===== config.mk =====
export PLATFORM = ihp-sg13g2
export DESIGN_NAME = addsub_responder
export DESIGN_NICKNAME = d
export VERILOG_FILES = /design/src/rtl/addsub_pkg.sv /design/src/rtl/addsub_rsp_fifo.sv /design/src/rtl/addsub_responder.sv
export SDC_FILE = /design/constraint.sdc
export NUM_CORES = 1
export LEC_CHECK = 0
export BUFFER_PORTS_ARGS = -buffer_cell sg13g2_buf_2
export CORE_MARGIN = 20
export CORE_UTILIZATION = 35
export DETAILED_ROUTE_END_ITERATION = 16
export PLACE_DENSITY = 0.67
export SLEW_MARGIN = 20
export SYNTH_ARGS = -nofsm -noshare
export SYNTH_HDL_FRONTEND = slang
export SYNTH_HIERARCHICAL = 1
export SYNTH_SLANG_ARGS = --single-unit

===== constraint.sdc =====
create_clock -name clk -period 2.1 [get_ports clk]
set_input_delay 0.63 -clock clk [delete_from_list [all_inputs] [get_ports clk]]
set_output_delay 0.63 -clock clk [all_outputs]
set_load 0.1 [all_outputs]

===== src/rtl/addsub_pkg.sv =====
// Shared types and constants for the add/subtract responder.
// Op encodings, response record width and queue occupancy states.
package addsub_pkg;
  localparam logic OP_ADD = 1'b0;
  localparam logic OP_SUB = 1'b1;
  localparam int DATA_W = 8;
  // sum, cout, ovf, zero
  localparam int RSP_W = DATA_W + 3;
  typedef enum logic [1:0] {
    Q_EMPTY,
    Q_PARTIAL,
    Q_FULL
  } q_state_t;
endpackage


===== src/rtl/addsub_rsp_fifo.sv =====
// In-order response queue, DEPTH x W, synchronous active-high reset.
// Ports: clk, rst, push/din, pop/dout, count, full, empty.
module addsub_rsp_fifo
  import addsub_pkg::*;
#(
  parameter int W = RSP_W,
  parameter int DEPTH = 2,
  localparam int PW = (DEPTH > 1) ? $clog2(DEPTH) : 1,
  localparam int CW = $clog2(DEPTH + 1)
) (
  input  logic          clk,
  input  logic          rst,
  input  logic          push,
  input  logic [W-1:0]  din,
  input  logic          pop,
  output logic [W-1:0]  dout,
  output logic [CW-1:0] count,
  output logic          full,
  output logic          empty
);
  localparam logic [CW-1:0] CNT_FULL = CW'(DEPTH);

  logic [W-1:0]  mem [DEPTH];
  logic [PW-1:0] wr_ptr;
  logic [PW-1:0] rd_ptr;
  logic          do_push;
  logic          do_pop;
  q_state_t      state;

  always_comb begin
    state = Q_EMPTY;
    if (count == CNT_FULL)
      state = Q_FULL;
    else if (count != '0)
      state = Q_PARTIAL;
  end

  assign empty   = (state == Q_EMPTY);
  assign full    = (state == Q_FULL);
  assign do_push = push && !full;
  assign do_pop  = pop && !empty;
  assign dout    = mem[rd_ptr];

  // DEPTH is a power of 2, so pointers wrap naturally
  always_ff @(posedge clk) begin
    if (rst) begin
      wr_ptr <= '0;
      rd_ptr <= '0;
      count  <= '0;
      for (int i = 0; i < DEPTH; i++)
        mem[i] <= '0;
    end else begin
      if (do_push) begin
        mem[wr_ptr] <= din;
        wr_ptr <= wr_ptr + 1'b1;
      end
      if (do_pop)
        rd_ptr <= rd_ptr + 1'b1;
      unique case ({do_push, do_pop})
        2'b10:   count <= count + 1'b1;
        2'b01:   count <= count - 1'b1;
        default: count <= count;
      endcase
    end
  end
endmodule


===== src/rtl/addsub_responder.sv =====
// Valid/ready responder around an 8-bit add/subtract core.
// Ports: req_* in (valid/ready), rsp_* out (valid/ready), op_count.
module addsub_responder
  import addsub_pkg::*;
#(
  parameter int WIDTH = DATA_W,
  parameter int DEPTH = 2,
  parameter int CNTW  = 16
) (
  input  logic             clk,
  input  logic             rst,
  input  logic             req_valid,
  output logic             req_ready,
  input  logic [WIDTH-1:0] req_a,
  input  logic [WIDTH-1:0] req_b,
  input  logic             req_cin,
  input  logic             req_addsub,
  output logic             rsp_valid,
  input  logic             rsp_ready,
  output logic [WIDTH-1:0] rsp_sum,
  output logic             rsp_cout,
  output logic             rsp_ovf,
  output logic             rsp_zero,
  output logic [CNTW-1:0]  op_count
);
  localparam int RW = WIDTH + 3;
  localparam int CW = $clog2(DEPTH + 1);

  logic [WIDTH-1:0] b_x;
  logic             c_x;
  logic [WIDTH:0]   raw;
  logic             ovf;
  logic             zero;
  logic [RW-1:0]    rec;
  logic [RW-1:0]    head;
  logic [CW-1:0]    count;
  logic             full;
  logic             empty;
  logic             accept;
  logic             pop;

  // sub is a + ~b + ~cin, i.e. a - b - cin
  assign b_x = (req_addsub == OP_SUB) ? ~req_b : req_b;
  assign c_x = (req_addsub == OP_SUB) ? ~req_cin : req_cin;
  assign raw = {1'b0, req_a} + {1'b0, b_x}
             + {{WIDTH{1'b0}}, c_x};

  assign ovf  = (req_a[WIDTH-1] == b_x[WIDTH-1])
             && (raw[WIDTH-1] != req_a[WIDTH-1]);
  assign zero = (raw[WIDTH-1:0] == '0);
  assign rec  = {raw[WIDTH-1:0], raw[WIDTH], ovf, zero};

  // ready comes from registered occupancy only
  assign req_ready = (count < CW'(DEPTH));
  assign accept    = req_valid && req_ready && !full;
  assign rsp_valid = !empty;
  assign pop       = rsp_valid && rsp_ready;

  assign {rsp_sum, rsp_cout, rsp_ovf, rsp_zero} = head;

  addsub_rsp_fifo #(
    .W     (RW),
    .DEPTH (DEPTH)
  ) u_fifo (
    .clk   (clk),
    .rst   (rst),
    .push  (accept),
    .din   (rec),
    .pop   (pop),
    .dout  (head),
    .count (count),
    .full  (full),
    .empty (empty)
  );

  always_ff @(posedge clk) begin
    if (rst)
      op_count <= '0;
    else if (accept)
      op_count <= op_count + 1'b1;
  end
endmodule


==> out/summary.txt <==
Taps Inserted -> 0
Comb power frac -> 28.1%
CP startpoint kind -> primary input
Sequential area share after synthesis -> 39.3%
Number of inserted diodes -> 0
Post-Syn Instances -> 343
Root buf cell -> buf_4
Average wire per standard cell -> 18.7 µm
Drc violations -> 0
Post-DP HPWL -> 7.74 mm
Achievable frequency -> 492 MHz
Drt total wl -> 9.46 mm
Worst-path cell chain -> buf_8 -> and2_1 -> nor4_2 -> o21ai_1 -> buf_2 -> and2_1 -> a221oi_1 -> nor2_1 -> a221oi_1 -> buf_1 -> a21oi_2 -> nor4_2 -> nor2b_2 -> mux2_1
Final setup vio count -> 0
Max clock buf depth -> 2
1st-pass router iterations -> 4
Max incr delay on CP -> 0.18 ns
Clock sinks -> 43
Initial antenna violation count -> 0
Hold Crit Class -> reg -> reg
Vias in the first global route -> 2693
Worst EP arrival -> 2.14 ns
Number of hold buffers added after CTS -> 0
Largest net degree at the start of global routing -> 9
Initial core utilization -> 36.0%
Fin util -> 45.5%
Routability cong. -> 0.503
WHS -> 0.323 ns
RSZ-0062 raised after global routing -> yes
First-pass GRT wire length -> 15.4 mm
Clock power share -> 16.0%
Leak pwr -> 532 nW
Max-Cap Viols -> 0
Register share of total power -> 56.0%
Die area -> 26800 µm²
Synth cell types -> 32
Internal power -> 1.61 mW
Placed Cells -> 488
Critical path class -> in -> reg
Clk Latency, worst-skew pair -> 0.23 ns
Worst slew pin tran -> 0.269 ns
Dpl cell area -> 6520 µm²
Iteration-0 DRC Markers -> 118
Critical Path RT -> 2.21 ns
Tcrit/Tclk final -> 96.7%
Pwr dens -> 321 nW/µm²
Number of port buffers -> 50
Syn. warnings -> 4
P&R area growth vs syn -> 26.4%
Clock slew seen by the registers of the worst setup and hold paths -> 0.05 ns
Setup crit end kind -> flip-flop
Slew Limit Fails -> 0
DR vias/cell -> 5.17
Cts bufs inserted -> 9
Pre-CTS WS -> -0.193 ns
H-tree levels -> 3
Fraction of final layout cells sized beyond drive strength 1 -> 15.6%
ANT nets after route -> 0
Die Span X -> 164 µm
TritonCTS clock tree -> done
Row cnt -> 32
Psw -> 564 µW
Post-route minimum period -> 2.03 ns
Switching portion of total power -> 25.9%
CORE AREA -> 14900 µm²
R2R setup slack -> 0.30 ns
Peak supply drop -> 3.05 mV
Top Ports -> 51
Non-filler instance count after layout -> 505
Post-Syn Area -> 5370 µm²
Pins over their fanout limit -> 0
Final Net Count -> 524
Final Hold Fails -> 0
Crit path max fanout -> 5
Max-slew headroom -> 89.3%
Finished Cell Area -> 6780 µm²
Total gr overflow -> 0
Avg Inst Size Synth -> 15.6 µm²
Die span in y -> 164 µm
Vias -> 2611
GRT Total Usage -> 4.91%
Worst setup margin -> 0.0689 ns
Layout Skew -> 0.00378 ns
Outcome -> completed
Slowest stage cell on the critical path -> nor4_2
Post-synthesis register bit count -> 43
[cell usage in the layout (no fill, tap or decap), types with 10 or more instances in the layout]
cell type and instances:
a21oi_1 10, buf_1 67, buf_2 51, dfrbpq_1 43, inv_1 21, mux2_1 36
nand2_1 14, nand3_1 10, nor2_1 31, nor2b_1 38, o21ai_1 27, tiehi 43
xnor2_1 25, xor2_1 13
[area by class of cell]
type | instances | area, µm²
clock buffer | 9 | 131
multi-input combinational | 267 | 3060
timing repair buffer | 122 | 1070
inverter | 16 | 87.1
clock inverter | 5 | 27.2
tie | 43 | 312
sequential | 43 | 2110
fill | 948 | 8140
[power by group through the flow]
stage                     Combinational (mW)  Clock (mW)  Sequential (mW)
final                                  0.611       0.347             1.22
after floorplan                        0.440           0             1.24
after global routing                   0.661       0.393             1.22
after global placement                 0.593           0             1.23
after detailed placement               0.603           0             1.23
after CTS                              0.604       0.363             1.22
[layer usage]
metal | vias up | routed length (µm) | global-route usage, %
Metal1 | 1469 | - | -
Metal2 | 1120 | 4890 | 11.6
Metal3 | 22 | 4440 | 8.41
Metal4 | 0 | 128 | 0
Metal5 | - | 0 | 0
[critical path, delay by kind of cell]
kind / cells / cell delay [ns]
AND/OR/NAND/NOR: 6 / 0.66
AO/OA/AOI/OAI: 4 / 0.48
buffers and inverters: 3 / 0.27
multiplexers: 1 / 0.10
[path summary, 6_finish.rpt]
kind                                      start          endpoint  cells past startpoint
worst min-delay path              u_fifo/wr_ptr     u_fifo/wr_ptr                      2
worst max-delay path                   req_b[0]  u_fifo/mem[0][0]                     14
worst min register to register    u_fifo/wr_ptr     u_fifo/wr_ptr                      2
worst max register to register  u_fifo/count[0]      op_count[15]                     11
[metrics by stage]
step | setup TNS [ns] | power (mW)
6_report | 0 | 2.17
5_1_grt | -0.151 | 2.27
4_1_cts | 0 | 2.18
3_5_place_dp | -1.79 | 1.83
3_3_place_gp | -1.29 | 1.82
2_1_floorplan | -0.00834 | 1.68
[cells in the mapped netlist]
cell type / number / area, µm²
inv_1: 16 / 87.1
nand3_1: 10 / 90.7
buf_2: 6 / 54.4
xnor2_1: 25 / 363
nand2b_2: 1 / 14.5
nand2b_1: 8 / 72.6
buf_4: 2 / 29.0
or3_1: 1 / 12.7
a22oi_1: 4 / 43.4
nor3_1: 5 / 45.4
o21ai_1: 27 / 245
nor2b_2: 2 / 25.4
nor2_1: 31 / 225
and2_1: 7 / 63.5
buf_1: 7 / 50.8
tiehi: 2 / 14.5
nand4_1: 1 / 10.9
nor2b_1: 41 / 372
nor2_2: 1 / 10.9
nor4_2: 3 / 65.3
or2_1: 4 / 36.3
and4_1: 2 / 29.0
nand2_1: 15 / 109
a21oi_1: 13 / 118
mux2_1: 36 / 653
a21oi_2: 1 / 14.5
and3_1: 1 / 12.7
a221oi_1: 7 / 102
a21o_1: 3 / 38.1
xor2_1: 13 / 189
dfrbpq_1: 43 / 2110
nand3b_1: 5 / 63.5
[sequential cells by signal, summed over array words and instances, names as in the netlist, named ones only]
name           count
u_fifo/count       2
u_fifo/wr_ptr      1
u_fifo/mem        22
op_count          16
u_fifo/rd_ptr      1
[timing repair]
action                                  CTS  global route
endpoints found under the setup margin    0            10
setup buffers                             0             3
hold endpoints to repair                  0             0
resized for setup                         0             9
[cell families (layout without fill, tap and decap cells)]
family / after synthesis / in the layout / share of synthesized area [%]
AND/OR/NAND/NOR: 138 / 138 / 23.5
buffers and inverters: 31 / 152 / 4.12
XOR/XNOR: 38 / 38 / 10.3
other: 2 / 43 / 0.270
flip-flops: 43 / 43 / 39.3
AO/OA/AOI/OAI: 55 / 55 / 10.4
multiplexers: 36 / 36 / 12.2
Note: power is estimated with default switching activity, not from simulation.
